`config.mk`:
```
export PLATFORM = asap7
export DESIGN_NAME = common_bus_datapath
export DESIGN_NICKNAME = d
export VERILOG_FILES = /design/src/rtl/common_bus_datapath.sv
export SDC_FILE = /design/constraint.sdc
export NUM_CORES = 1
export LEC_CHECK = 0
export BUFFER_PORTS_ARGS = -buffer_cell BUFx2_ASAP7_75t_R
export CORE_ASPECT_RATIO = 1.5
export CORE_MARGIN = 2.5
export CORE_UTILIZATION = 37
export CORNER = BC
export CTS_CLUSTER_DIAMETER = 25
export DETAILED_ROUTE_END_ITERATION = 10
export MAX_ROUTING_LAYER = M5
export PLACE_DENSITY = 0.69
export REMOVE_ABC_BUFFERS = 1
export SKIP_CTS_REPAIR_TIMING = 1
export SLEW_MARGIN = 40
export SYNTH_ARGS = -nofsm -noshare
export SYNTH_HDL_FRONTEND = slang
export SYNTH_SLANG_ARGS = --single-unit
```
`constraint.sdc`:
```
# times in ps, capacitances in fF
create_clock -name clock -period 320 [get_ports clock]
set_clock_uncertainty 10 [all_clocks]
set_input_delay 32 -clock clock [delete_from_list [all_inputs] [get_ports clock]]
set_output_delay 32 -clock clock [all_outputs]
set_load 1 [all_outputs]
```
`src/rtl/common_bus_datapath.sv`:
```
// Datapath half of the 8-bit common-bus CPU: PC, IR, 4-entry register file, ALU latches and flags.
// Optional build macro COMMON_BUS_DP_CYCLE_COUNT_EN adds a 16-bit retired-fetch counter output.
module common_bus_datapath #(
    parameter int DATA_WIDTH = 8,
    parameter int INSTR_WIDTH = 14,
    parameter logic [DATA_WIDTH-1:0] PC_RESET_VAL = 8'h00
) (
    input  logic                   clock,
    input  logic                   reset_n,
    input  logic [1:0]             data_bus_sel,
    input  logic [1:0]             reg_address,
    input  logic                   pc_load_en,
    input  logic                   ir_load_en,
    input  logic                   rf_write_read,
    input  logic                   alu_src1_load_en,
    input  logic                   alu_src2_load_en,
    input  logic                   sel_field_load_en,
    output logic [DATA_WIDTH-1:0]  instr_addr,
    input  logic [INSTR_WIDTH-1:0] instr_rdata,
    output logic [INSTR_WIDTH-1:0] instruction,
    output logic                   flag_eq,
    output logic                   flag_lt,
    output logic                   flag_carry,
`ifdef COMMON_BUS_DP_CYCLE_COUNT_EN
    output logic [15:0]            retired_count,
`endif
    output logic [DATA_WIDTH-1:0]  bus_value
);

    localparam logic [2:0] FN_ADD  = 3'b000;
    localparam logic [2:0] FN_SUB  = 3'b001;
    localparam logic [2:0] FN_XOR  = 3'b010;
    localparam logic [2:0] FN_AND  = 3'b011;
    localparam logic [2:0] FN_OR   = 3'b100;
    localparam logic [2:0] FN_PASS = 3'b101;
    localparam logic [2:0] FN_SUB2 = 3'b110;
    localparam logic [2:0] FN_ADD2 = 3'b111;

    logic [DATA_WIDTH-1:0]        pc_reg;
    logic [INSTR_WIDTH-1:0]       ir_reg;
    logic [DATA_WIDTH-1:0]        src1_reg;
    logic [DATA_WIDTH-1:0]        src2_reg;
    logic [2:0]                   func_reg;
    logic [3:0][DATA_WIDTH-1:0]   rf_words;
    logic [DATA_WIDTH-1:0]        rf_rdata;
    logic [DATA_WIDTH:0]          alu_wide;
    logic [DATA_WIDTH-1:0]        alu_result;
    logic                         alu_carry;

    assign rf_rdata = rf_words[reg_address];

    // Bus sources are all registers or logic on registers, so the bus never loops back on itself.
    always_comb begin
        bus_value = pc_reg;
        unique case (data_bus_sel)
            2'b00: bus_value = pc_reg;
            2'b01: bus_value = rf_rdata;
            2'b10: bus_value = alu_result;
            2'b11: bus_value = ir_reg[DATA_WIDTH-1:0];
        endcase
    end

    genvar gi;
    generate
        for (gi = 0; gi < 4; gi++) begin : g_rf
            logic [DATA_WIDTH-1:0] word_reg;
            always_ff @(posedge clock or negedge reset_n) begin
                if (!reset_n)
                    word_reg <= '0;
                else if (rf_write_read && (reg_address == 2'(gi)))
                    word_reg <= bus_value;
            end
            assign rf_words[gi] = word_reg;
        end
    endgenerate

    always_ff @(posedge clock or negedge reset_n) begin
        if (!reset_n) begin
            pc_reg   <= PC_RESET_VAL;
            ir_reg   <= '0;
            src1_reg <= '0;
            src2_reg <= '0;
            func_reg <= FN_ADD;
        end else begin
            if (pc_load_en)
                pc_reg <= bus_value;
            else if (ir_load_en)
                pc_reg <= pc_reg + DATA_WIDTH'(1);
            if (ir_load_en)
                ir_reg <= instr_rdata;
            // Reads the pre-edge IR, so a same-cycle fetch does not affect the latched function.
            if (sel_field_load_en)
                func_reg <= ir_reg[13:11];
            if (alu_src1_load_en)
                src1_reg <= bus_value;
            if (alu_src2_load_en)
                src2_reg <= bus_value;
        end
    end

    // One extra bit captures carry on add and borrow (src1 < src2 unsigned) on subtract.
    always_comb begin
        alu_wide  = '0;
        alu_carry = 1'b0;
        unique case (func_reg)
            FN_ADD, FN_ADD2: begin
                alu_wide  = {1'b0, src1_reg} + {1'b0, src2_reg};
                alu_carry = alu_wide[DATA_WIDTH];
            end
            FN_SUB, FN_SUB2: begin
                alu_wide  = {1'b0, src1_reg} - {1'b0, src2_reg};
                alu_carry = alu_wide[DATA_WIDTH];
            end
            FN_XOR:  alu_wide = {1'b0, src1_reg ^ src2_reg};
            FN_AND:  alu_wide = {1'b0, src1_reg & src2_reg};
            FN_OR:   alu_wide = {1'b0, src1_reg | src2_reg};
            FN_PASS: alu_wide = {1'b0, src2_reg};
        endcase
    end

    assign alu_result  = alu_wide[DATA_WIDTH-1:0];
    assign flag_carry  = alu_carry;
    assign flag_eq     = (src1_reg == src2_reg);
    assign flag_lt     = ($signed(src1_reg) < $signed(src2_reg));
    assign instr_addr  = pc_reg;
    assign instruction = ir_reg;

`ifdef COMMON_BUS_DP_CYCLE_COUNT_EN
    logic [15:0] retired_reg;
    always_ff @(posedge clock or negedge reset_n) begin
        if (!reset_n)
            retired_reg <= '0;
        else if (ir_load_en)
            retired_reg <= retired_reg + 16'd1;
    end
    assign retired_count = retired_reg;
`endif

endmodule

```
# ---- After elaboration in Yosys (flattened, before gate mapping)
# Cells that the tools add are included.
dict set report word_totals {
  reg_bits 73
  latchBits 0
  n_memories 0
  ram_bits 0
  word_cells 48
  input_bits 26
  romBits 0
}
dict set report classes {
  div 0
  reduce_logical 10
  n_mul 0
  n_bitwise 3
  magnitude_cmp 2
  n_shift 0
  muxes 7
  n_eq_ne 14
  add_sub_neg 3
}
# op n
set op_table {}
lappend op_table {{one-hot mux 8 bit (6 select lines)} 1}
lappend op_table {{one-hot mux 8 bit (4 select lines)} 1}
lappend op_table {{2-to-1 mux 8 bit} 3}
lappend op_table {{binary-select mux 8 bit (select 2 bit)} 1}
lappend op_table {{equality test 3 bit, second input constant} 4}
lappend op_table {{adder 8 x 8 -> 9 bit} 1}
lappend op_table {{subtractor 8 x 8 -> 9 bit} 1}
lappend op_table {{adder 8 x 1 -> 8 bit, second input constant} 1}
lappend op_table {{bitwise AND 8 bit} 1}
lappend op_table {{equality test 2 bit, second input constant} 4}
lappend op_table {{equality test 8 bit} 1}
lappend op_table {{< comparator 8 bit} 1}
lappend op_table {{bitwise OR 8 bit} 1}
lappend op_table {{XOR 8 bit} 1}
lappend op_table {{equality test 3 x 2 -> 1 bit, second input constant} 2}
lappend op_table {{equality test 2 x 1 -> 1 bit, second input constant} 2}
lappend op_table {{logical AND 1 bit} 4}
lappend op_table {{logical NOT 2 bit} 2}
lappend op_table {{OR reduction 2 bit} 2}
lappend op_table {{equality test 3 x 1 -> 1 bit, second input constant} 1}
lappend op_table {{logical NOT 3 bit} 1}
lappend op_table {{< comparator 2 x 3 -> 1 bit, second input constant} 1}
lappend op_table {{one-hot mux 1 bit (2 select lines)} 1}
lappend op_table {{nonzero test 2 bit} 1}

# ---- Logic depth before layout (Yosys ltp)
# Gate-level depths: netlist (run 1).
dict set report logic_depth {
  depth_word 5
  mapped_depth 14
  depth_no_buf 13
}

# ---- Worst setup path after synthesis (run 1)
# No wires, ideal clock.
dict set report synth_path {
  path_kind {flip-flop to output port}
  from {register src1_reg[4]}
  to {output port bus_value[7]}
  arrival_ps 313.8
  required_ps 278.0
  setup_slack_ps -35.8
  stages_incl_launch_ff 15
  path_cell_list {DFFASRHQNx1 BUFx6f XOR2x2 AO211x2 AO221x1 NAND2x1 MAJx2 AOI21x1 AO21x1 FAx1 AO21x1 AO221x1 AO21x1 AO21x1 AND2x2}
}
dict set report synth_via {
  elab_chain_len 3
}
# item line_no
set synth_lines {}
lappend synth_lines {{start, declared} 41} ;# logic [DATA_WIDTH-1:0] src1_reg;
lappend synth_lines {{start signal, assigned} 95} ;# src1_reg <= bus_value;
lappend synth_lines {{subtractor 8 x 8 -> 9 bit / adder 8 x 8 -> 9 bit (equally long branches)} {111, 107}}
lappend synth_lines {{one-hot mux 8 bit (6 select lines) (*)} 105} ;# unique case (func_reg)
lappend synth_lines {{one-hot mux 8 bit (4 select lines) (*)} 55} ;# unique case (data_bus_sel)
lappend synth_lines {{end, declared} 27} ;# output logic [DATA_WIDTH-1:0] bus_value
# Every way passes the cells marked *; elsewhere a longest branch is shown, timed or not.

# ---- Worst setup path after layout (run 1)
dict set report layout_path {
  from {register src2_reg[4]}
  to {output port bus_value[7]}
}
dict set report layout_via {
  elab_chain_len 3
}
# item line_no
set layout_lines {}
lappend layout_lines {{start, declared} 42} ;# logic [DATA_WIDTH-1:0] src2_reg;
lappend layout_lines {{start signal, assigned} 97} ;# src2_reg <= bus_value;
lappend layout_lines {{subtractor 8 x 8 -> 9 bit / adder 8 x 8 -> 9 bit (equally long branches)} {111, 107}}
lappend layout_lines {{one-hot mux 8 bit (6 select lines) (*)} 105}
lappend layout_lines {{one-hot mux 8 bit (4 select lines) (*)} 55}
# Marked as above.

==> results of run 1 <==
placed cells by master, fill, tap and decap left out, drive strengths merged, types with 4 or more instances in the layout:
master	instances
AND2	47
AND3	25
AND4	7
AO21	55
AO22	9
AO221	16
AO222	4
AOI21	8
AOI22	4
BUF	150
DFFASRHQN	73
INV	69
MAJ	8
NAND2	59
NOR2	13
OA21	42
OA211	22
OAI21	7
OAI22	6
OR2	8
OR3	23
TIEHI	73
XNOR2	15
XOR2	10
area by class of cell:
class / count / share of cell area
clock inverter: 1 / 0.0007688
timing repair buffer: 135 / 0.1152
clock buffer: 15 / 0.01876
inverter: 68 / 0.03152
multi-input combinational: 411 / 0.4683
tap: 130 / 0.03998
tie: 73 / 0.03367
sequential: 73 / 0.2918
cells in the mapped netlist, types with 12 or more instances:
library cell and count:
NOR2x1 12, XNOR2x2 14, AO221x1 15, AND2x2 46, AO21x1 55, DFFASRHQNx1 73, BUFx2 27, OR3x1 20
AND3x1 25, OA211x2 22, OA21x2 42, INVx1 68, NAND2x1 59
how the worst min path moves through the flow:
stage / start / endpoint / slack [ps] / cells past startpoint
final: alu_src1_load_en / src1_reg[2] / 3 / 3
after CTS: alu_src2_load_en / src2_reg[2] / -11 / 2
after detailed placement: instruction[9] / instruction[9] / 38 / 2
after global routing: alu_src2_load_en / src2_reg[2] / 0.9 / 3
after floorplan: reset_n / func_reg[0] / 5 / 0
after global placement: g_rf[3].word_reg[5] / g_rf[3].word_reg[5] / 38 / 2
power by group through the flow:
stage / clock [mW] / sequential [mW] / combinational (mW)
after CTS: 0.255 / 0.452 / 0.791
after detailed placement: 0 / 0.459 / 0.788
after floorplan: 0 / 0.481 / 0.575
after global placement: 0 / 0.458 / 0.786
final: 0.253 / 0.448 / 0.820
after global routing: 0.265 / 0.453 / 0.856
stage by stage:
step	util	worst slack, ps	hold slack [ps]	std cells
global route	0.4528	-89.82	0.9456	906
detailed placement	0.4302	-26.34	37.72	858
finish	0.4528	-77.71	2.651	906
CTS	0.4391	-79.50	-10.60	874
global placement	0.4302	-24.31	37.60	858
floorplan	-	-54.62	5.097	625
cells by family after synthesis:
family                     after synthesis  synth area share
AOI/OAI and AO/OA                      186            0.2701
xor gates and xnor gates                25           0.05050
adders and majority gates               11           0.02086
buffers and inverters                  119           0.09680
DFF                                     73            0.3473
other                                    1         0.0005489
and+or+nand+nor                        189            0.2139
routing by layer:
layer | track usage | vias up | routed length, um | share of wire
M1 | - | 2325 | - | -
M2 | 0.1143 | 3520 | 621 | 0.31
M3 | 0.1459 | 327 | 1142 | 0.58
M4 | 0.01349 | 58 | 147 | 0.074
M5 | 0.01782 | 0 | 70 | 0.035
M6 | - | 0 | 0 | 0
M7 | - | - | 0 | 0
tightest hold or removal path, cell delays in order:
cell	delay, ps
BUFx2	10
BUFx2	19
AOI21x1	10
==> impl_metrics.tcl, run 1 <==
set metrics [dict create \
    status "finished, violations left" \
    violations "negative setup slack" \
    p_leak_nw 49.72 \
    largest_register_ffs 32 \
    p_int_mw 0.9647 \
    nets 800 \
    rows 65 \
    r2r_slack_ps -13 \
    min_period_over_period 1.243 \
    ant_nets 0 \
    fp.dieArea_um2 390.1 \
    area_growth_pct 19.01 \
    ys_seq_elements 73 \
    tightest_slew_ps 174.4 \
    ir_drop_v 0.003230 \
    finalWirelength_um 1982 \
    worstReg2RegEnd "src2_reg[7]" \
    switching_share 0.3660 \
    worst_hold_path_type "in -> reg" \
    setup_viol 13 \
    startpoint "src2_reg[4]" \
    layout_min_cycle_time_ps 397.7 \
    cp_max_fo 2 \
    grt_first_pass_wirelength_um 3005 \
    rsz0062_at_grt "true" \
    crit_slowest_cell "DFFASRHQNx1" \
    synth_ff_type "DFFASRHQNx1" \
    die_y_um 22.97 \
    synthTopCellsByArea "DFFASRHQNx1, NAND2x1, AO21x1, OA21x2, AND2x2" \
    fin_ws_ps -77.71 \
    htreeDepth 3 \
    path_depth 14 \
    core_area_um2 209.4 \
    boundaryPins 59 \
    max_freq_mhz 2514 \
    nFillCells 1118 \
    fin_setup_tns_ps -224.9 \
    overflow 0 \
    path_cells "XOR2x2 > AO211x2 > AO221x1 > NAND2x1 > MAJx2 > AOI21x1 > AO21x1 > FAx1 > AO21x1 > AO221x1 > AO21x1 > AO21x1 > AND2x2 > BUFx3" \
    required_ps 278 \
    synth.avg_cell_area_um2 0.1319 \
    antenna_cells 0 \
    hold_viol 0 \
    cp_top_family "compound AO/OA/AOI/OAI gates" \
    hpwl_um 1574 \
    initial_utilization 0.3804 \
    cap_violations 0 \
    pwr-share-seq 0.295 \
    power_density_nw_per_um2 16050 \
    route.detailed.drc 0 \
    end_kind "output pin" \
    dpl-instance-area_um2 90.10 \
    crit_top_cell "AO21x1" \
    critPathLaunchType "register" \
    crit_arrival_ps 356 \
    crit_buf_inv 1 \
    cts_buffers 9 \
    reg2reg_from "src2_reg[4]" \
    cts_sinks 73 \
    crit_end "bus_value[7]" \
    yosysSeqAreaShare 0.3473 \
    synthArstFlopShare 1.000 \
    grt_max_degree 74 \
    wire_per_inst_um 2.188 \
    gp_congestion 0.6128 \
    viasPerCell 6.876 \
    switching_power_mw 0.5569 \
    io_buffers 58 \
    clk_latency_ps 48 \
    max-clock-path-buffers 2 \
    combPwrFrac 0.539 \
    cts_tree "built" \
    drive_gt1_frac 0.4240 \
    seq_area_um2 27.67 \
    die_w_um 16.98 \
    yosysUniqueCellTypes 48 \
    track_usage 0.07968 \
    multi_input_area_um2 44.41 \
    cts_root_buf "BUFx4" \
    criticalPathCategory "reg -> out" \
    critPathMaxStageDelay_ps 45 \
    stdcell_area_um2 94.83 \
    firstDrtPassIters 4 \
    vias 6230 \
    cts.reportedPaths.clkPinSlew_ps 17 \
    clkPwrFrac 0.166 \
    drv_slew 0 \
    netlist_area_um2 79.68 \
    yosysTopAreaCell "DFFASRHQNx1" \
    synth_warnings 1 \
    yosysTopAreaCellShare 0.3473 \
    drt_iter0_markers 136 \
    power_mw 1.522 \
    rr_worst_depth 14 \
    max-slew-margin-rel 0.4549 \
    grt_pass1_vias 5477 \
    synth_cells 604 \
]
Power figures use the tool's default switching activity.
==> run 2, diff against run 1 <==
BUFFER_PORTS_ARGS = -buffer_cell BUFx4_ASAP7_75t_R   (was -buffer_cell BUFx2_ASAP7_75t_R)
CAP_MARGIN = 20   (was unset)
HOLD_SLACK_MARGIN = 12.0   (was unset)
==> run 2 against run 1 <==
Effect of this change:
- the run still ends with negative setup slack unresolved
- design area up 3.6%
- clock-buffer cell count down 3
- sequential share of layout area down 1.0 points
- die area unchanged
- setup slack worse by 1.2 ps
- cell count up 1.9%
- highest routed layer unchanged
==> impl_metrics.tcl, run 2 (synthesized netlist as in run 1, its figures left out) <==
set metrics [dict create \
    wl_m2_um 625 \
    firstDrtPassIters 4 \
    wire_per_inst_um 2.172 \
    setup_viol 13 \
    max_freq_mhz 2507 \
    cts.reportedPaths.clkPinSlew_ps 18 \
    cts_sinks 73 \
    drv_slew 0 \
    core_area_um2 209.4 \
    nFillCells 1099 \
    grt_pass1_vias 5436 \
    cap_violations 0 \
    hpwl_um 1563 \
    crit_slowest_cell "DFFASRHQNx1" \
    crit_arrival_ps 357 \
    seq_area_um2 27.67 \
    p_leak_nw 52.80 \
    largest_register_ffs 32 \
    area_growth_pct 23.27 \
    ant_nets 0 \
    cts_root_buf "BUFx4" \
    fin_ws_ps -78.95 \
    end_kind "output pin" \
    tightest_slew_ps 95.59 \
    clk_latency_ps 48 \
    multi_input_area_um2 44.43 \
    power_mw 1.558 \
    dpl_worst_slack_ps -32.27 \
    htreeDepth 3 \
    drt_iter0_markers 191 \
    max-slew-margin-rel 0.7013 \
    dp.cells 856 \
    viasPerCell 6.634 \
    antenna_cells 0 \
    min_period_over_period 1.247 \
    wl_m3_um 1146 \
    hp-start "instr_rdata[1]" \
    startpoint "src2_reg[4]" \
    grt_first_pass_wirelength_um 2977 \
    cts_tree "built" \
    ir_drop_v 0.003011 \
    cts_buffers 9 \
    status "finished, violations left" \
    instances_no_fill 923 \
    die_y_um 22.97 \
    nets 817 \
    finalWirelength_um 2005 \
    track_usage 0.07913 \
    hold_viol 0 \
    layout_min_cycle_time_ps 398.9 \
    die_w_um 16.98 \
    critPathMaxStageDelay_ps 46 \
    boundaryPins 59 \
    path_cells "XOR2x2 > AO211x2 > AO221x1 > NAND2x1 > MAJx2 > AOI21x1 > AO21x1 > FAx1 > AO21x1 > AO221x1 > AO21x1 > AO21x1 > AND2x2 > BUFx6f" \
    rsz0062_at_grt "true" \
    worst_hold_path_type "in -> reg" \
    fp.dieArea_um2 390.1 \
    power_density_nw_per_um2 15860 \
    overflow 0 \
    required_ps 278 \
    rows 65 \
    route.detailed.drc 0 \
    io_buffers 58 \
    vias 6123 \
    grt_max_degree 74 \
    criticalPathCategory "reg -> out" \
    crit_top_cell "AO21x1" \
    gp_congestion 0.6235 \
    violations "negative setup slack" \
    cp_max_fo 2 \
    drive_gt1_frac 0.4325 \
    initial_utilization 0.3804 \
    reg2reg_from "src2_reg[4]" \
    m4_length_um 153 \
    most-common-layout-cells "DFFASRHQNx1, TIEHIx1, INVx1" \
    critPathLaunchType "register" \
    max-clock-path-buffers 2 \
]
## run 2: cell types whose count changed in the layout (fill, tap and decap cells not counted), moves of 3 or more
| cell | before | now |
|---|---|---|
| INVx3 | 1 | 4 |
| BUFx4 | 9 | 61 |
| BUFx6f | 3 | 9 |
| AO22x1 | 2 | 5 |
| BUFx3 | 59 | 53 |
| AO22x2 | 7 | 4 |
| BUFx2 | 76 | 35 |
## run 2: area by class of cell
type,count,share of cell area
multi-input combinational,411,0.4523
sequential,73,0.2817
timing repair buffer,152,0.1462
tap,130,0.03859
tie,73,0.03251
inverter,68,0.03043
clock buffer,12,0.01529
clock inverter,4,0.002969
## run 2: worst max-delay path: cells and delay by family, from the launching register on
| family | cells | cell delay (ps) |
|---|---|---|
| AO/OA/AOI/OAI | 8 | 139 |
| adder cells (fa/ha/maj) | 2 | 56 |
| flip-flops | 1 | 46 |
| AND/OR/NAND/NOR | 2 | 30 |
| XOR/XNOR | 1 | 25 |
| buffers and inverters | 1 | 12 |
## run 2: through the flow
step	area (um2)	TNS (ps)	utilization	hold WS, ps
after floorplan	78.09	-281.5	-	5.097
after CTS	93.36	-324.6	0.4457	-10.91
final	98.23	-241.3	0.4690	13.96
after global placement	91.56	-62.41	0.4372	37.19
after global routing	98.23	-381.9	0.4690	12.06
after detailed placement	91.56	-94.87	0.4372	37.62
## run 2: layer usage
layer | vias up | part of all wire | global-route usage
M4 | 67 | 0.076 | 0.01542
M3 | 330 | 0.57 | 0.1448
M2 | 3368 | 0.31 | 0.1107
M6 | 0 | 0 | -
M1 | 2358 | - | -
M7 | - | 0 | -
M5 | 0 | 0.039 | 0.01894
## run 2: power by group
part / switching, mW / internal, mW
Clock: 0.125 / 0.122
Combinational: 0.390 / 0.476
Sequential: 0.0558 / 0.389
Total: 0.570 / 0.988
## run 2: worst paths after layout
path	endpoint	slack [ps]	cells past startpoint
setup / recovery	bus_value[7]	-79	14
hold / removal	instruction[1]	14	4
setup reg to reg	instr_addr[7]	-11	14
hold reg to reg	func_reg[2]	38	2
max in group asynchronous	src2_reg[0]	236	5
min in group asynchronous	src1_reg[0]	22	5
==> run 3, diff against run 2 <==
ABC_AREA = 1   (was unset)
CORE_ASPECT_RATIO = 0.6   (was 1.5)
==> run 3 against run 2 <==
Effect of this change:
- the flow still finishes with violations (negative setup slack)
- hold slack lost 10 ps
- total power shrank 3.5%
- wire length fell by 6.3%
- combinational power is 6.8% lower
- critical path type unchanged
- largest cell class unchanged
==> impl_metrics.tcl, run 3 <==
set metrics [dict create \
    pwr-share-seq 0.291 \
    overflow 0 \
    end_kind "output pin" \
    grt_max_degree 74 \
    switching_share 0.4133 \
    track_usage 0.07759 \
    antenna_cells 0 \
    rsz0062_at_grt "true" \
    firstDrtPassIters 4 \
    wl_m3_um 743 \
    required_ps 278 \
    drv_slew 0 \
    hold_viol 0 \
    rr_worst_depth 15 \
    rows 39 \
    io_buffers 58 \
    dpl-instance-area_um2 84.71 \
    dpl_worst_slack_ps 5.101 \
    netlist_area_um2 73.64 \
    criticalPathCategory "reg -> out" \
    synth_warnings 1 \
    core_area_um2 191.1 \
    violations "negative setup slack" \
    clk_latency_ps 49 \
    switching_power_mw 0.6217 \
    synth.avg_cell_area_um2 0.1265 \
    fp.dieArea_um2 369.7 \
    synth-xor-area-share 0.02831 \
    yosysUniqueCellTypes 32 \
    grt_pass1_vias 4932 \
    nets 820 \
    cts_root_buf "BUFx4" \
    synth_ff_type "DFFASRHQNx1" \
    synth_fa_ha_area_frac 0.01010 \
    cts_buffers 9 \
    combPwrFrac 0.536 \
    most-common-layout-cells "NOR2x1, INVx1, DFFASRHQNx1, TIEHIx1, AOI21x1" \
    worstReg2RegEnd "g_rf[2].word_reg[7]" \
    synth_compound_area_frac 0.2833 \
    max_freq_mhz 2772 \
    p_leak_nw 45.73 \
    area_growth_pct 26.33 \
    route.detailed.drc 0 \
    cp_max_fo 2 \
    seq_area_um2 27.67 \
    fin_ws_ps -40.81 \
    synth_comb_area_leader "compound AO/OA/AOI/OAI gates" \
    ys_seq_elements 73 \
    cts.reportedPaths.clkPinSlew_ps 18 \
    r2r_slack_ps 4 \
    yosysTopAreaCell "DFFASRHQNx1" \
    stdcell_area_um2 93.04 \
    die_y_um 15.93 \
    synthArstFlopShare 1.000 \
    tightest_slew_ps 203.0 \
    synthTopCellsByArea "DFFASRHQNx1, NOR2x1, AOI21x1, INVx1, AO21x1" \
    wl_m2_um 775 \
    p_int_mw 0.8824 \
    worst_hold_path_type "in -> async" \
    synth_common_cells "INVx1, NOR2x1, DFFASRHQNx1" \
    critPathLaunchType "register" \
    max-clock-path-buffers 2 \
    ir_drop_v 0.004169 \
    power_density_nw_per_um2 16170 \
    boundaryPins 59 \
    finalWirelength_um 1878 \
    cts_tree "built" \
    wire_per_inst_um 2.149 \
    status "finished, violations left" \
    htreeDepth 3 \
    reg2reg_from "src2_reg[2]" \
    drt_iter0_markers 137 \
    yosysSeqAreaShare 0.3758 \
    grt_first_pass_wirelength_um 2747 \
    drive_gt1_frac 0.2952 \
    power_mw 1.504 \
    hpwl_um 1456 \
    largest_register_ffs 32 \
    setup_viol 6 \
    ant_nets 0 \
    initial_utilization 0.3855 \
    synth_cells 582 \
    min_period_over_period 1.128 \
    cts_sinks 73 \
    die_w_um 23.21 \
    yosys.area_share.simple 0.2043 \
    synth.most_common_cell "INVx1" \
    clkPwrFrac 0.173 \
    m4_length_um 320 \
    gp_congestion 0.6523 \
    vias 5781 \
    final_common_cell "NOR2x1" \
    viasPerCell 6.614 \
    cap_violations 0 \
    yosysTopAreaCellShare 0.3758 \
    multi_input_area_um2 38.86 \
    layout_min_cycle_time_ps 360.8 \
    nFillCells 971 \
    crit_arrival_ps 319 \
    max-slew-margin-rel 0.3656 \
]
run 3: cell count changes after synthesis, moves of 8 or more:
cell and delta:
OA211x2 -17, NAND2x1 -37, INVx1 +40, OAI21x1 +16, NOR2x1 +95, XNOR2x2 -8, AOI21x1 +59, BUFx6f -8
AND2x2 -34, OA21x2 -25, AO21x1 -17, OR3x1 -20, AO221x1 -11
run 3: power groups by stage:
| stage | registers [mW] | logic, mW | clock network [mW] |
|---|---|---|---|
| floorplan | 0.452 | 0.555 | 0 |
| global placement | 0.446 | 0.731 | 0 |
| detailed placement | 0.448 | 0.740 | 0 |
| CTS | 0.439 | 0.742 | 0.263 |
| global route | 0.442 | 0.847 | 0.273 |
| finish | 0.438 | 0.807 | 0.260 |
run 3: worst max-delay path by stage:
| stage | start | end | slack, ps | cells past startpoint |
|---|---|---|---|---|
| 2_1_floorplan | src2_reg[1] | bus_value[7] | -8 | 13 |
| 3_3_place_gp | src2_reg[2] | bus_value[7] | 10 | 14 |
| 3_5_place_dp | src2_reg[2] | bus_value[7] | 5 | 14 |
| 4_1_cts | src2_reg[2] | bus_value[7] | -51 | 14 |
| 5_1_grt | src2_reg[2] | bus_value[7] | -60 | 14 |
| 6_report | src2_reg[2] | bus_value[7] | -41 | 14 |
run 3: critical path, stage by stage (launching register included):
cell         delay (ps)
DFFASRHQNx1          47
BUFx3                17
XNOR2x2              26
NAND2x1              11
OAI21x1              11
AOI21x1              13
OR2x2                19
OA21x2               16
MAJx2                18
FAx1                 31
AOI211x1             18
AOI21x1              14
OAI21x1              11
INVx2                 7
BUFx6f               11
run 3: through the flow:
| stage | instances | hold slack (ps) | util | TNS [ps] |
|---|---|---|---|---|
| global route | 874 | 7.181 | 0.4870 | -270.1 |
| floorplan | 628 | 5.097 | - | -8.352 |
| finish | 874 | 3.473 | 0.4870 | -101.0 |
| detailed placement | 784 | 37.26 | 0.4434 | 0 |
| global placement | 784 | 36.66 | 0.4434 | 0 |
| CTS | 800 | -13.35 | 0.4544 | -145.3 |
run 3: logic make-up after synthesis:
group | after synthesis
buf+inv | 141
flops | 73
xor+xnor | 13
simple gates | 168
fa+ha+maj | 4
compound gates | 182
other cells | 1
run 3: final cells by class:
class	instances	area share
Timing Repair Buffer	152	0.1473
Sequential cell	73	0.2974
Clock inverter	4	0.006425
Multi-Input combinational cell	367	0.4176
Tie cell	73	0.03432
Tap cell	78	0.02445
Clock buffer	12	0.01614
Inverter	115	0.05626
run 3: metal layers:
metal,part of all wire,GRT usage
M3,0.40,0.09223
M6,0,-
M5,0.021,0.009756
M7,0,-
M2,0.41,0.1497
M4,0.17,0.04284
